<file path="src/rtl/sp_mem_ctrl.sv">
// Single-port memory request front-end: posted writes, one outstanding read, held response.
// Optional SP_MEM_CTRL_STATS_EN adds saturating read/write acceptance counters.
module sp_mem_ctrl #(
    parameter int DATA_WIDTH = 8,
    parameter int ADDR_WIDTH = 8
) (
    input  logic                  i_clk,
    input  logic                  i_rst_n,
    input  logic                  i_req_valid,
    output logic                  o_req_ready,
    input  logic                  i_req_we,
    input  logic [ADDR_WIDTH-1:0] i_req_addr,
    input  logic [DATA_WIDTH-1:0] i_req_wdata,
    output logic                  o_rsp_valid,
    input  logic                  i_rsp_ready,
    output logic [DATA_WIDTH-1:0] o_rsp_data,
    output logic                  o_mem_wr_en,
    output logic                  o_mem_rd_en,
    output logic [ADDR_WIDTH-1:0] o_mem_addr,
    output logic [DATA_WIDTH-1:0] o_mem_wr_data,
    input  logic [DATA_WIDTH-1:0] i_mem_rd_data,
    output logic                  o_busy
`ifdef SP_MEM_CTRL_STATS_EN
    ,
    output logic [15:0]           o_rd_count,
    output logic [15:0]           o_wr_count
`endif
);

    typedef enum logic [1:0] {
        IDLE    = 2'd0,
        RD_WAIT = 2'd1,
        RESP    = 2'd2
    } state_t;

    state_t state, state_nxt;
    logic   acc, rd_acc, wr_acc;

    // Ready is computed outside the FSM process so acc never loops back into it.
    assign o_req_ready = (state == IDLE) || ((state == RESP) && i_rsp_ready);
    assign acc         = i_req_valid && o_req_ready;
    assign rd_acc      = acc && !i_req_we;
    assign wr_acc      = acc && i_req_we;

    assign o_mem_wr_en   = wr_acc;
    assign o_mem_rd_en   = rd_acc;
    assign o_mem_addr    = i_req_addr;
    assign o_mem_wr_data = i_req_wdata;
    assign o_busy        = (state != IDLE);

    always_ff @(posedge i_clk or negedge i_rst_n) begin
        if (!i_rst_n) state <= IDLE;
        else          state <= state_nxt;
    end

    always_comb begin
        state_nxt = state;
        case (state)
            IDLE:    if (rd_acc) state_nxt = RD_WAIT;
            RD_WAIT: state_nxt = RESP;
            RESP:    if (i_rsp_ready) state_nxt = rd_acc ? RD_WAIT : IDLE;
            default: state_nxt = IDLE;
        endcase
    end

    // Memory read data is only trusted in RD_WAIT; any other cycle it may be X.
    always_ff @(posedge i_clk or negedge i_rst_n) begin
        if (!i_rst_n) begin
            o_rsp_valid <= 1'b0;
            o_rsp_data  <= '0;
        end else if (state == RD_WAIT) begin
            o_rsp_valid <= 1'b1;
            o_rsp_data  <= i_mem_rd_data;
        end else if ((state == RESP) && i_rsp_ready) begin
            o_rsp_valid <= 1'b0;
        end
    end

`ifdef SP_MEM_CTRL_STATS_EN
    always_ff @(posedge i_clk or negedge i_rst_n) begin
        if (!i_rst_n) begin
            o_rd_count <= '0;
            o_wr_count <= '0;
        end else begin
            if (rd_acc && (o_rd_count != 16'hFFFF)) o_rd_count <= o_rd_count + 16'd1;
            if (wr_acc && (o_wr_count != 16'hFFFF)) o_wr_count <= o_wr_count + 16'd1;
        end
    end
`endif

endmodule

</file>
<file path="config.mk">
export PLATFORM = asap7
export DESIGN_NAME = sp_mem_ctrl
export DESIGN_NICKNAME = d
export VERILOG_FILES = /design/src/rtl/sp_mem_ctrl.sv
export SDC_FILE = /design/constraint.sdc
export NUM_CORES = 1
export LEC_CHECK = 0
export CORE_MARGIN = 3
export CORE_UTILIZATION = 40
export CORNER = TC
export DETAILED_ROUTE_END_ITERATION = 12
export DONT_BUFFER_PORTS = 1
export GPL_ROUTABILITY_DRIVEN = 0
export SLEW_MARGIN = 40
export SYNTH_ARGS = -nofsm -noshare
export SYNTH_HDL_FRONTEND = slang
export SYNTH_SLANG_ARGS = --single-unit
</file>
<file path="constraint.sdc">
# times in ps, capacitances in fF
create_clock -name i_clk -period 200 [get_ports i_clk]
set_input_delay 10 -clock i_clk [delete_from_list [all_inputs] [get_ports i_clk]]
set_output_delay 10 -clock i_clk [all_outputs]
set_load 1 [all_outputs]
</file>
<file path="asap7_excerpts/config.mk">
# From asap7/config.mk (excerpt)
# A value set with ?= is a default, which the design's own settings replace.
export DONT_USE_CELLS          = *x1p*_ASAP7* *xp*_ASAP7*
export DONT_USE_CELLS          += SDF* ICG*
export MIN_ROUTING_LAYER       ?= M2
export MIN_CLK_ROUTING_LAYER   ?= M4
export MAX_ROUTING_LAYER       ?= M7
</file>
<file path="asap7_excerpts/tech.lef">
# From asap7/lef/asap7_tech_1x_201209.lef (excerpt)
LAYER M2
  TYPE ROUTING ;
  DIRECTION HORIZONTAL ;
  WIDTH 0.018 ;
  PITCH 0.045 0.036 ;
END M2
LAYER M3
  TYPE ROUTING ;
  DIRECTION VERTICAL ;
  PITCH 0.036 ;
  WIDTH 0.018 ;
END M3
LAYER M4
  TYPE ROUTING ;
  DIRECTION HORIZONTAL ;
  PITCH 0.048 ;
  WIDTH 0.024 ;
END M4
LAYER M5
  TYPE ROUTING ;
  DIRECTION VERTICAL ;
  PITCH 0.048 ;
  WIDTH 0.024 ;
END M5
LAYER M6
  TYPE ROUTING ;
  DIRECTION HORIZONTAL ;
  PITCH 0.064 ;
  WIDTH 0.032 ;
END M6
LAYER M7
  TYPE ROUTING ;
  DIRECTION VERTICAL ;
  PITCH 0.064 ;
  WIDTH 0.032 ;
  TYPE ROUTING ;
  DIRECTION VERTICAL ;
END M7
# From asap7/lef/asap7sc7p5t_28_R_1x_220121a.lef (excerpt)
SITE asap7sc7p5t
  CLASS CORE ;
  SIZE 0.054 BY 0.270 ;
END asap7sc7p5t
</file>
<file path="asap7_excerpts/setRC.tcl">
# From asap7/setRC.tcl (excerpt)
# kohm/um and fF/um, for estimates until the routed wires are extracted.
set_layer_rc -layer M2 -resistance 4.62311E-02 -capacitance 1.84542E-01
set_layer_rc -layer M3 -resistance 3.63251E-02 -capacitance 1.53955E-01
set_layer_rc -layer M4 -resistance 2.03083E-02 -capacitance 1.89434E-01
set_layer_rc -layer M5 -resistance 1.93005E-02 -capacitance 1.71593E-01
set_layer_rc -layer M6 -resistance 1.18619E-02 -capacitance 1.76146E-01
set_layer_rc -layer M7 -resistance 1.25311E-02 -capacitance 1.47030E-01
set_wire_rc -signal -resistance 3.23151E-02 -capacitance 1.73323E-01
set_wire_rc -clock -resistance 5.13971E-02 -capacitance 1.44549E-01
</file>
<file path="asap7_excerpts/cells.lib">
/* Parts of the Liberty data used for synthesis and timing (excerpt, values as in the source). It
   holds, for a selection of cell families, the type with the most instances after synthesis (run
   1). Some cells of the worst setup path after layout (run 1) are included. Delay tables are given
   for some arcs of that path, cut to the rows and columns near its slews and loads. Further tables
   are examples, with their first few index points only. Units and nominal conditions, the same in
   each file, are given once. Other cells, attributes and tables are omitted. */
/* asap7/lib/NLDM/asap7sc7p5t_INVBUF_RVT_TT_nldm_220122.lib.gz */
library (asap7sc7p5t_INVBUF_RVT_TT_nldm_211120) {
  delay_model : table_lookup;
  capacitive_load_unit (1,ff);
  leakage_power_unit : "1pW";
  time_unit : "1ps";
  voltage_unit : "1V";
  nom_temperature : 25;
  nom_voltage : 0.7;
  operating_conditions (PVT_0P7V_25C) {
    process : 1;
    temperature : 25;
    voltage : 0.7;
  }
  power_lut_template (power_template_7x7_x1) {
    variable_1 : input_transition_time;
    variable_2 : total_output_net_capacitance;
  }
  cell (BUFx2_ASAP7_75t_R) {
    area : 0.0729;
    leakage_power () {
      value : 136.426;
    }
    pin (Y) {
      direction : output;
      function : "A";
      internal_power () {
        related_pin : "A";
        rise_power (power_template_7x7_x1) {
          index_1 ("5, 10");
          index_2 ("1.44, 2.88, 5.76");
          values ( \
            "0.173793, 0.182104, 0.189609", \
            "0.170148, 0.177769, 0.186268" \
          );
        }
      }
    }
    pin (A) {
      direction : input;
      capacitance : 0.534279;
    }
  }
  cell (INVx1_ASAP7_75t_R) {
    area : 0.04374;
    leakage_power () {
      value : 51.1588;
    }
    pin (Y) {
      direction : output;
      function : "!A";
    }
    pin (A) {
      direction : input;
      capacitance : 0.619928;
    }
  }
}
/* asap7/lib/NLDM/asap7sc7p5t_SEQ_RVT_TT_nldm_220123.lib */
library (asap7sc7p5t_SEQ_RVT_TT_nldm_220123) {
  lu_table_template (delay_template_7x7) {
    variable_1 : input_net_transition;
    variable_2 : total_output_net_capacitance;
  }
  power_lut_template (passive_power_template_7x1) {
    variable_1 : input_transition_time;
  }
  cell (DFFASRHQNx1_ASAP7_75t_R) {
    area : 0.37908;
    leakage_power () {
      value : 288.555;
    }
    pin (QN) {
      direction : output;
      function : "IQN";
      timing () {
        related_pin : "CLK";
        timing_sense : non_unate;
        timing_type : rising_edge;
        cell_rise (delay_template_7x7) {
          index_1 ("20, 40, 80");
          index_2 ("0.72, 1.44");
          values ( \
            "56.3661, 61.5683", \
            "61.9452, 67.1315", \
            "69.8395, 75.034" \
          );
        }
      }
    }
    pin (CLK) {
      direction : input;
      capacitance : 0.462899;
      internal_power () {
        when : "(!D * !RESETN * !SETN * !QN)";
        rise_power (passive_power_template_7x1) {
          index_1 ("5, 10");
          values ( \
            "0.267014, 0.264108" \
          );
        }
      }
    }
    pin (D) {
      direction : input;
      capacitance : 0.561679;
    }
    pin (RESETN) {
      direction : input;
      capacitance : 0.73979;
    }
    pin (SETN) {
      direction : input;
      capacitance : 1.07945;
    }
    ff (IQN,IQNN) {
      clear : "!SETN";
      clocked_on : "CLK";
      next_state : "!D";
      preset : "!RESETN";
    }
  }
}
/* asap7/lib/NLDM/asap7sc7p5t_SIMPLE_RVT_TT_nldm_211120.lib.gz */
library (asap7sc7p5t_SIMPLE_RVT_TT_nldm_211120) {
  lu_table_template (delay_template_7x7_x1) {
    variable_1 : input_net_transition;
    variable_2 : total_output_net_capacitance;
  }
  cell (AND4x2_ASAP7_75t_R) {
    area : 0.11664;
    pin (Y) {
      direction : output;
      function : "(A * B * C * D)";
      timing () {
        related_pin : "D";
        timing_sense : positive_unate;
        timing_type : combinational;
        cell_rise (delay_template_7x7_x1) {
          index_1 ("20, 40");
          index_2 ("1.44, 2.88, 5.76");
          values ( \
            "38.3768, 43.1163, 50.7862", \
            "41.1233, 45.8647, 53.5304" \
          );
        }
      }
    }
    pin (A) {
      direction : input;
      capacitance : 0.594102;
    }
    pin (B) {
      direction : input;
      capacitance : 0.551155;
    }
    pin (C) {
      direction : input;
      capacitance : 0.548683;
    }
    pin (D) {
      direction : input;
      capacitance : 0.565816;
    }
  }
  cell (OR2x2_ASAP7_75t_R) {
    area : 0.08748;
    pin (Y) {
      direction : output;
      function : "(A) + (B)";
      timing () {
        related_pin : "A";
        timing_sense : positive_unate;
        timing_type : combinational;
        cell_rise (delay_template_7x7_x1) {
          index_1 ("20, 40");
          index_2 ("1.44, 2.88, 5.76");
          values ( \
            "23.8738, 27.2537, 33.3505", \
            "29.8404, 33.2585, 39.3659" \
          );
        }
      }
    }
    pin (A) {
      direction : input;
      capacitance : 0.506717;
    }
    pin (B) {
      direction : input;
      capacitance : 0.520764;
    }
  }
}
</file>
## Use of the excerpt's cells after synthesis (run 1)

Instances and area:

| cell type | count | area (sq um) |
|---|---|---|
| BUFx2 | 16 | 1.166 |
| DFFASRHQNx1 | 11 | 4.170 |
| INVx1 | 11 | 0.481 |
| AND4x2 | 3 | 0.350 |
| OR2x2 | 1 | 0.087 |
| types not in the excerpt (11) | 26 | 2.756 |
| total | 68 | 9.010 |

## Slew, load and delay along the final worst setup path (run 1)

Loads are pin plus wire capacitance. Wire resistance can move a delay away from a plain table lookup.

- Path type: register to output
- Launch clock arrival: 40.1 ps

Arcs:

| cell type | arc | transitions | wire delay to the input (ps) | input transition (ps) | load (fF) | arc delay (ps) | arrival at the output (ps) |
|---|---|---|---|---|---|---|---|
| DFFASRHQNx1 | CLK->QN | rise->rise | 0.0 | 21.4 | 1.27 | 60.7 | 100.8 |
| OR2x2 | A->Y | rise->rise | 0.1 | 24.4 | 3.72 | 30.2 | 131.1 |
| AND4x2 | D->Y | rise->rise | 0.4 | 21.2 | 1.50 | 38.7 | 170.1 |

- Arrival time: 170.4 ps
- Required time: 190.0 ps
- Slack: 19.6 ps

==> flow_summary.yaml, run 1 <==
global_routing:
  first_global_vias: 597
  grt_max_degree: 12
  grt.total_usage: 0.02367
  grt_pass1_wl_um: 319
  gr-total-overflow: 0
worst_setup_path:
  path_class: "reg -> out"
  cp-start-kind: "register"
  worst_ep_required_time_ps: 190
  worst-r2r-cell-count: 4
  crit_fanout: 5
  worst_setup_path_end_kind: "primary output"
  cp.arrival_ps: 170
clock_tree:
  cts_buffers: 3
  cts.sinks: 11
  cts_max_level: 1
  root_buffer: "BUFx2"
  ctsLongestPathBuffers: 2
  cts_tree: "built"
  path_clk_slew_ps: 21
  cts_resized: 0
  worstSkewPairLatency_ps: 40
sta:
  fmax_mhz: 5544
  tightestPinTransition_ps: 49.54
  maxSlewViolCount: 0
  fin_crit_sh: 0.9018
  hold_violations: 0
  period_minus_slack_ps: 180.4
  fin_setup_tns_ps: 0
  finalSetupViolCount: 0
  skew_ps: 2.931
  rsz0062_at_grt: "false"
  maxSlewHeadroom: 0.8452
power:
  comb_power_share: 0.320
  power.switching_uw: 56.62
  p_clk_frac: 0.232
  leakage_nw: 7.083
  pwr-share-seq: 0.448
  p_sw_frac: 0.3166
  irDropWorstVdd_mv: 5.375
  intPower_uw: 122.2
  p_per_area_mw_per_mm2: 16600
synth:
  ys_async_sr_fraction: 1.000
  ys_seq_area_frac: 0.4628
  yosys-top-cells-count: "16 x BUFx2, 11 x DFFASRHQNx1, 11 x INVx1"
  netlist_area_um2: 9.010
  synth_cell_types: 16
  yosysMostFrequentCell: "BUFx2"
  synth.top_cell.area_share: 0.4628
  synth.area.top_cells: "DFFASRHQNx1 46%, BUFx2 13%, AO21x2 9.1%"
  ys_ff_latch: 11
  synthCells: 68
  ys.flop_type: "DFFASRHQNx1"
  yosysTopAreaCell: "DFFASRHQNx1"
  syn-mean-instance-area_um2: 0.1325
  yosys_warnings: 1
layout:
  synthToLayoutAreaGrowth_pct: 19.58
  stdcell_area_um2: 10.77
  final_nets: 116
  nFillCells: 124
  final-seq-area_um2: 4.170
  drive_gt1_frac: 0.4767
  fin_util: 0.5309
  multi_input_area_um2: 2.595
  num_antenna_cells: 0
floorplan:
  die_width_um: 10.75
  die-area_um2: 115.5
  core_um2: 20.30
  die_h_um: 10.75
  initial_core_util: 0.4440
  row_count: 16
  ios: 58
placement:
  place_area_um2: 9.069
  io_buffers: 0
  hpwl_um: 176.6
route:
  first_iter_violations: 7
  drt-total-wl_um: 218
  dr.pass1.iters: 2
  ant_nets: 0
  vias: 615
  wl_per_cell_um: 1.847
  via_per_inst: 5.212
  drc: 0
status:
  status: "finished, final reports clean"
worst_hold_path:
  hold_depth: 3
  worstHoldPathType: "in -> reg"
job:
  maxCapViolations: 0
[logic make-up (layout without fill, tap and decap cells)]
group / after synthesis / after routing / share of synthesized area
buffers and inverters: 30 / 38 / 0.2443
other: 1 / 11 / 0.004854
AOI/OAI and AO/OA: 10 / 10 / 0.1165
DFF: 11 / 11 / 0.4628
and+or+nand+nor: 16 / 16 / 0.1715
[state kept, by name, indices dropped and copies added, names as in the netlist]
| signal | count |
|---|---|
| o_rsp_data | 8 |
| o_rsp_valid | 1 |
| state | 2 |
[power by group through the flow]
stage                     Clock (mW)  Combinational, mW  Sequential, mW
after floorplan                    0             0.0499          0.0821
after global placement             0             0.0481          0.0836
after detailed placement           0             0.0484          0.0837
after CTS                     0.0424             0.0591          0.0801
after global routing          0.0446             0.0622          0.0809
final                         0.0416             0.0571          0.0801
[path summary, 6_finish.rpt]
path                             startpoint  slack [ps]       endpoint
worst max-delay path               state[1]          20    o_mem_wr_en
worst min-delay path            i_rsp_ready         0.8    o_rsp_valid
worst max register to register     state[0]          26  o_rsp_data[0]
worst min register to register  o_rsp_valid          58    o_rsp_valid
max in group asynchronous           i_rst_n         168  o_rsp_data[3]
min in group asynchronous           i_rst_n          13    o_rsp_valid
[worst max-delay path, cell delays in order (launching register included)]
cell,delay [ps]
DFFASRHQNx1,61
OR2x2,30
AND4x2,39
[metrics by stage]
step,setup slack [ps],hold WS [ps],std cells,power [mW]
floorplan,37.54,-11.16,78,0.1320
global placement,27.28,-10.78,95,0.1316
detailed placement,23.79,-10.81,95,0.1321
CTS,18.49,0.3773,117,0.1816
global route,15.05,0.4301,118,0.1877
finish,19.64,0.8163,118,0.1788
[final cells by class]
| type | count | area share |
|---|---|---|
| timing repair buffer | 22 | 0.1556 |
| tie | 11 | 0.04466 |
| multi-input combinational | 26 | 0.2409 |
| inverter | 12 | 0.05819 |
| sequential | 11 | 0.3870 |
| tap | 32 | 0.08660 |
| clock buffer | 4 | 0.02706 |
[timing repair]
item                                   CTS  global route
endpoints found under the hold margin   22             1
hold buffers                            16             1
setup endpoints to repair                3             0
setup buffers                            2             0
[metal layers]
metal / track usage / wire (um) / up-vias
M7: 0 / 0 / -
M6: 0.001063 / 0 / 0
M5: 0.02321 / 35 / 2
M4: 0.02621 / 45 / 40
M3: 0.03153 / 75 / 46
M2: 0.03981 / 62 / 305
M1: - / - / 222
[cell usage in the layout (no fill, tap or decap), drive strengths merged, types with 2 or more instances in the layout]
cell	Yosys	routed
INV	12	12
AND3	9	9
AO21	8	8
NAND2	2	2
AND4	3	3
BUF	18	26
TIEHI	1	11
DFFASRHQN	11	11
Power figures use the tool's default switching activity.
==> run 2, diff against run 1 <==
--- a/config.mk
+++ b/config.mk
@@ -11,6 +11,7 @@
 export DETAILED_ROUTE_END_ITERATION = 12
 export DONT_BUFFER_PORTS = 1
 export GPL_ROUTABILITY_DRIVEN = 0
+export REMOVE_ABC_BUFFERS = 1
 export SLEW_MARGIN = 40
 export SYNTH_ARGS = -nofsm -noshare
 export SYNTH_HDL_FRONTEND = slang
==> run 2 against run 1 <==
Against the previous run: critical path depth is the same; die area unchanged; first-iteration DRC count grew to 2.6 times the previous value; via count down 3.7%; sequential share of layout area up 0.58 points; sequential cell count stayed put; non-clock buffer count down 2; total power fell by 0.81%; fmax hardly changed; worst hold slack better by 0.81 ps; final cell count decreased by 1.7%.
==> flow_summary.yaml, run 2 (synthesis results as in run 1) <==
status:
  status: "finished, final reports clean"
floorplan:
  initial_core_util: 0.4440
  die_h_um: 10.75
  die_width_um: 10.75
  die-area_um2: 115.5
  ios: 58
  core_um2: 20.30
  row_count: 16
power:
  irDropWorstVdd_mv: 5.190
  total_power_uw: 177.4
  p_per_area_mw_per_mm2: 16710
  leakage_nw: 6.878
sta:
  worst_slack_ps: 19.67
  fin_setup_tns_ps: 0
  maxSlewViolCount: 0
  hold_violations: 0
  tightestPinTransition_ps: 47.90
  rsz0062_at_grt: "false"
  period_minus_slack_ps: 180.3
  fmax_mhz: 5545
  timing.hold.ws_ps: 1.623
  finalSetupViolCount: 0
  maxSlewHeadroom: 0.8503
  fin_crit_sh: 0.9017
  skew_ps: 2.871
route:
  first_iter_violations: 18
  drc: 0
  dr.pass1.iters: 4
  vias: 592
  ant_nets: 0
  wl_per_cell_um: 2.043
  drt-total-wl_um: 237
  via_per_inst: 5.103
placement:
  place_area_um2: 8.981
  place_ws_ps: 26.58
  dp.cells: 94
  io_buffers: 0
  hpwl_um: 190.7
global_routing:
  first_global_vias: 665
  grt_max_degree: 12
  grt_pass1_wl_um: 336
  grt.total_usage: 0.02513
  gr-total-overflow: 0
layout:
  synthToLayoutAreaGrowth_pct: 17.80
  drive_gt1_frac: 0.4643
  top_regs: "o_rsp_data (8), state (2), o_rsp_valid (1)"
  finalNonFillerCells: 116
  stdcell_area_um2: 10.61
  num_antenna_cells: 0
  mostFrequentLayoutCells: "20 x BUFx2, 11 x INVx1, 11 x DFFASRHQNx1, 11 x TIEHIx1, 9 x AND3x1"
  final_common_cell: "BUFx2"
  final_nets: 114
  nFillCells: 109
  regMostFlops: "o_rsp_data"
  fin_util: 0.5230
  largest_reg_flops: 8
worst_setup_path:
  cp-start-kind: "register"
  critPathSlowestCell: "DFFASRHQNx1"
  worst_setup_path_end_kind: "primary output"
  worst_ep_required_time_ps: 190
  crit_fanout: 5
  crit_chain: "OR2x2, AND4x2"
  path_class: "reg -> out"
  worst-r2r-cell-count: 4
  cp.arrival_ps: 170
  slowest_delay_ps: 61
clock_tree:
  root_buffer: "BUFx2"
  ctsLongestPathBuffers: 2
  worstSkewPairLatency_ps: 40
  path_clk_slew_ps: 21
  cts_buffers: 3
  cts_tree: "built"
  cts_resized: 0
  cts_max_level: 1
  cts.sinks: 11
worst_hold_path:
  hold_depth: 3
  worstHoldPathType: "in -> reg"
job:
  maxCapViolations: 0
run 2: changes by cell type in the layout (fill, tap and decap cells not counted):
cell   previous run  this run
BUFx3             5         4
BUFx2            21        20
run 2: report_power, final:
group | internal (mW) | switching (mW) | leakage [nW]
clock | 0.0202 | 0.0211 | 0.273
combinational | 0.0261 | 0.0296 | 4.75
sequential | 0.0748 | 0.00546 | 1.85
run 2: what timing repair did:
item                       4_1_cts  5_1_grt
setup buffers                    2        0
hold endpoints to repair        22        0
setup endpoints to repair        2        0
hold buffers                    16        0
run 2: worst paths after layout:
kind | slack (ps) | endpoint | from
min in group asynchronous | 12 | o_rsp_data[2] | i_rst_n
hold reg to reg | 57 | o_rsp_valid | o_rsp_valid
max in group asynchronous | 169 | o_rsp_data[4] | i_rst_n
setup / recovery | 20 | o_mem_rd_en | state[1]
hold / removal | 2 | state[0] | i_req_valid
setup reg to reg | 28 | o_rsp_data[6] | state[1]
run 2: routing by layer:
| metal | global-route usage | part of all wire | wire, um | vias to the layer above |
|---|---|---|---|---|
| M7 | 0 | 0 | 0 | - |
| M6 | 0.009033 | 0.042 | 10 | 0 |
| M5 | 0.02000 | 0.17 | 41 | 14 |
| M4 | 0.03436 | 0.23 | 54 | 35 |
| M3 | 0.03500 | 0.32 | 75 | 40 |
| M2 | 0.03439 | 0.23 | 55 | 285 |
| M1 | - | - | - | 218 |
run 2: worst max-delay path, delay by kind of cell, from the launching register on:
kind / cells / cell delay, ps
flip-flops: 1 / 61
AND/OR/NAND/NOR: 2 / 69
run 2: area by class of cell:
type	count	area, um2	area share
multi-input combinational	26	2.595	0.2445
sequential	11	4.170	0.3929
timing repair buffer	20	1.516	0.1429
clock buffer	4	0.2916	0.02747
tap	32	0.9331	0.08791
tie	11	0.4811	0.04533
inverter	12	0.6269	0.05907
==> run 3, diff against run 2 <==
==> constraint.sdc (replaced) <==
# times in ps, capacitances in fF
create_clock -name i_clk -period 200 [get_ports i_clk]
set_input_delay 10 -clock i_clk [delete_from_list [all_inputs] [get_ports i_clk]]
set_output_delay 10 -clock i_clk [all_outputs]
set_load 5 [all_outputs]
==> run 3 against run 2 <==
Against the previous run: clock skew decreased by 0.27 ps; worst setup slack got worse by 12 ps; fmax decreased by 6.3%; worst hold slack improved by 1.8 ps; final cell count increased by 4.3%; combinational power increased by 51%; core utilization increased by 1.8 points; critical path depth unchanged; clock-buffer cell count unchanged; critical endpoint unchanged.
==> flow_summary.yaml, run 3 (synthesis results as in run 1) <==
sta:
  rsz0062_at_grt: "false"
  period_minus_slack_ps: 192.4
  timing.hold.ws_ps: 3.395
  maxSlewViolCount: 0
  fin_crit_sh: 0.9621
  hold_violations: 0
  fin_setup_tns_ps: 0
  finalSetupViolCount: 0
  skew_ps: 2.602
  tightestPinTransition_ps: 59.40
  fmax_mhz: 5197
  maxSlewHeadroom: 0.8144
layout:
  num_antenna_cells: 0
  final_nets: 119
  synthToLayoutAreaGrowth_pct: 21.85
  top_regs: "o_rsp_data (8), state (2), o_rsp_valid (1)"
  mostFrequentLayoutCells: "25 x BUFx2, 11 x INVx1, 11 x DFFASRHQNx1, 11 x TIEHIx1, 9 x AND3x1"
  largest_reg_flops: 8
  final_common_cell: "BUFx2"
  regMostFlops: "o_rsp_data"
  drive_gt1_frac: 0.4944
floorplan:
  initial_core_util: 0.4440
  die_width_um: 10.75
  die-area_um2: 115.5
  core_um2: 20.30
  die_h_um: 10.75
  ios: 58
  row_count: 16
worst_setup_path:
  slowest_delay_ps: 61
  cp.arrival_ps: 182
  crit_fanout: 5
  worstReg2RegStart: "state[1]"
  worst_setup_path_end_kind: "primary output"
  crit_buf_inv: 0
  path_class: "reg -> out"
  crit_chain: "OR2x2, AND4x2"
  critPathSlowestCell: "DFFASRHQNx1"
  cp-start-kind: "register"
  startpoint: "state[1]"
  worst_ep_required_time_ps: 190
  cpLargestDelayFamily: "simple AND/OR/NAND/NOR gates"
global_routing:
  first_global_vias: 671
  grt_max_degree: 12
  grt_pass1_wl_um: 340
  grt.total_usage: 0.02580
  gr-total-overflow: 0
placement:
  io_buffers: 0
  hpwl_um: 190.6
power:
  leakage_nw: 7.219
  p_sw_frac: 0.4075
  intPower_uw: 122.5
  p_per_area_mw_per_mm2: 18840
  p_clk_frac: 0.205
  irDropWorstVdd_mv: 6.071
  power.switching_uw: 84.27
  comb_power_share: 0.407
  pwr-share-seq: 0.389
clock_tree:
  path_clk_slew_ps: 22
  root_buffer: "BUFx2"
  worstSkewPairLatency_ps: 40
  cts.sinks: 11
  cts_resized: 0
  ctsLongestPathBuffers: 2
  cts_max_level: 1
  cts_buffers: 3
  cts_tree: "built"
route:
  highest_layer: "M6"
  wl_per_cell_um: 2.041
  m2Wirelength_um: 61
  first_iter_violations: 5
  vias: 614
  drt-total-wl_um: 247
  dr.pass1.iters: 2
  via_per_inst: 5.074
  ant_nets: 0
  dr_wl_m4_um: 50
  wl_m3_um: 81
  drc: 0
status:
  status: "finished, final reports clean"
worst_hold_path:
  worstHoldStart: "i_mem_rd_data[7]"
  worstHoldPathType: "in -> reg"
job:
  maxCapViolations: 0
## run 3: layer usage
| metal | vias to the layer above | global-route usage |
|---|---|---|
| M3 | 43 | 0.03633 |
| M1 | 228 | - |
| M7 | - | 0 |
| M2 | 293 | 0.03680 |
| M4 | 36 | 0.03188 |
| M5 | 14 | 0.02179 |
| M6 | 0 | 0.009033 |
## run 3: stage by stage
step	utilization	power [mW]	cells	worst slack, ps	instance area [um2]
final	0.5409	0.2068	121	7.573	10.98
after global routing	0.5409	0.2168	121	0.7784	10.98
after CTS	0.5266	0.2082	117	7.984	10.69
after detailed placement	0.4425	0.1581	94	26.89	8.981
after global placement	0.4425	0.1574	94	27.82	8.981
after floorplan	-	0.1485	60	7.904	7.873
## run 3: worst min-delay path, delay by kind of cell
family	cells	cell delay [ps]
AO/OA/AOI/OAI	1	19
AND/OR/NAND/NOR	1	15
buffers and inverters	1	15
## run 3: repair_timing
action                                 in CTS  in global routing
hold buffers                               17                  4
endpoints found under the hold margin      22                  4
setup buffers                               2                  0
setup endpoints to repair                   4                  0
## run 3: cell type report
type | count | area, um2
tie cells | 11 | 0.4811
flip-flops and latches | 11 | 4.170
multi-input cells | 26 | 2.595
clock buffers | 4 | 0.2916
inverters | 12 | 0.6269
well taps | 32 | 0.9331
fillers | 107 | 9.317
repair buffers | 25 | 1.881
## run 3: power by group through the flow
stage	Combinational [mW]	Clock, mW	Sequential [mW]
final	0.0841	0.0423	0.0804
after CTS	0.0851	0.0427	0.0804
after global routing	0.0892	0.0463	0.0813
after detailed placement	0.0743	0	0.0837
after floorplan	0.0639	0	0.0846
after global placement	0.0740	0	0.0834
## run 3: worst paths after layout
kind                       slack, ps             to  depth (start not counted)
setup / recovery                   8    o_mem_rd_en                          2
hold / removal                     3  o_rsp_data[7]                          3
setup reg to reg                  24  o_rsp_data[4]                          4
hold reg to reg                   57    o_rsp_valid                          1
max in group asynchronous        170  o_rsp_data[0]                          4
min in group asynchronous         12  o_rsp_data[3]                          4
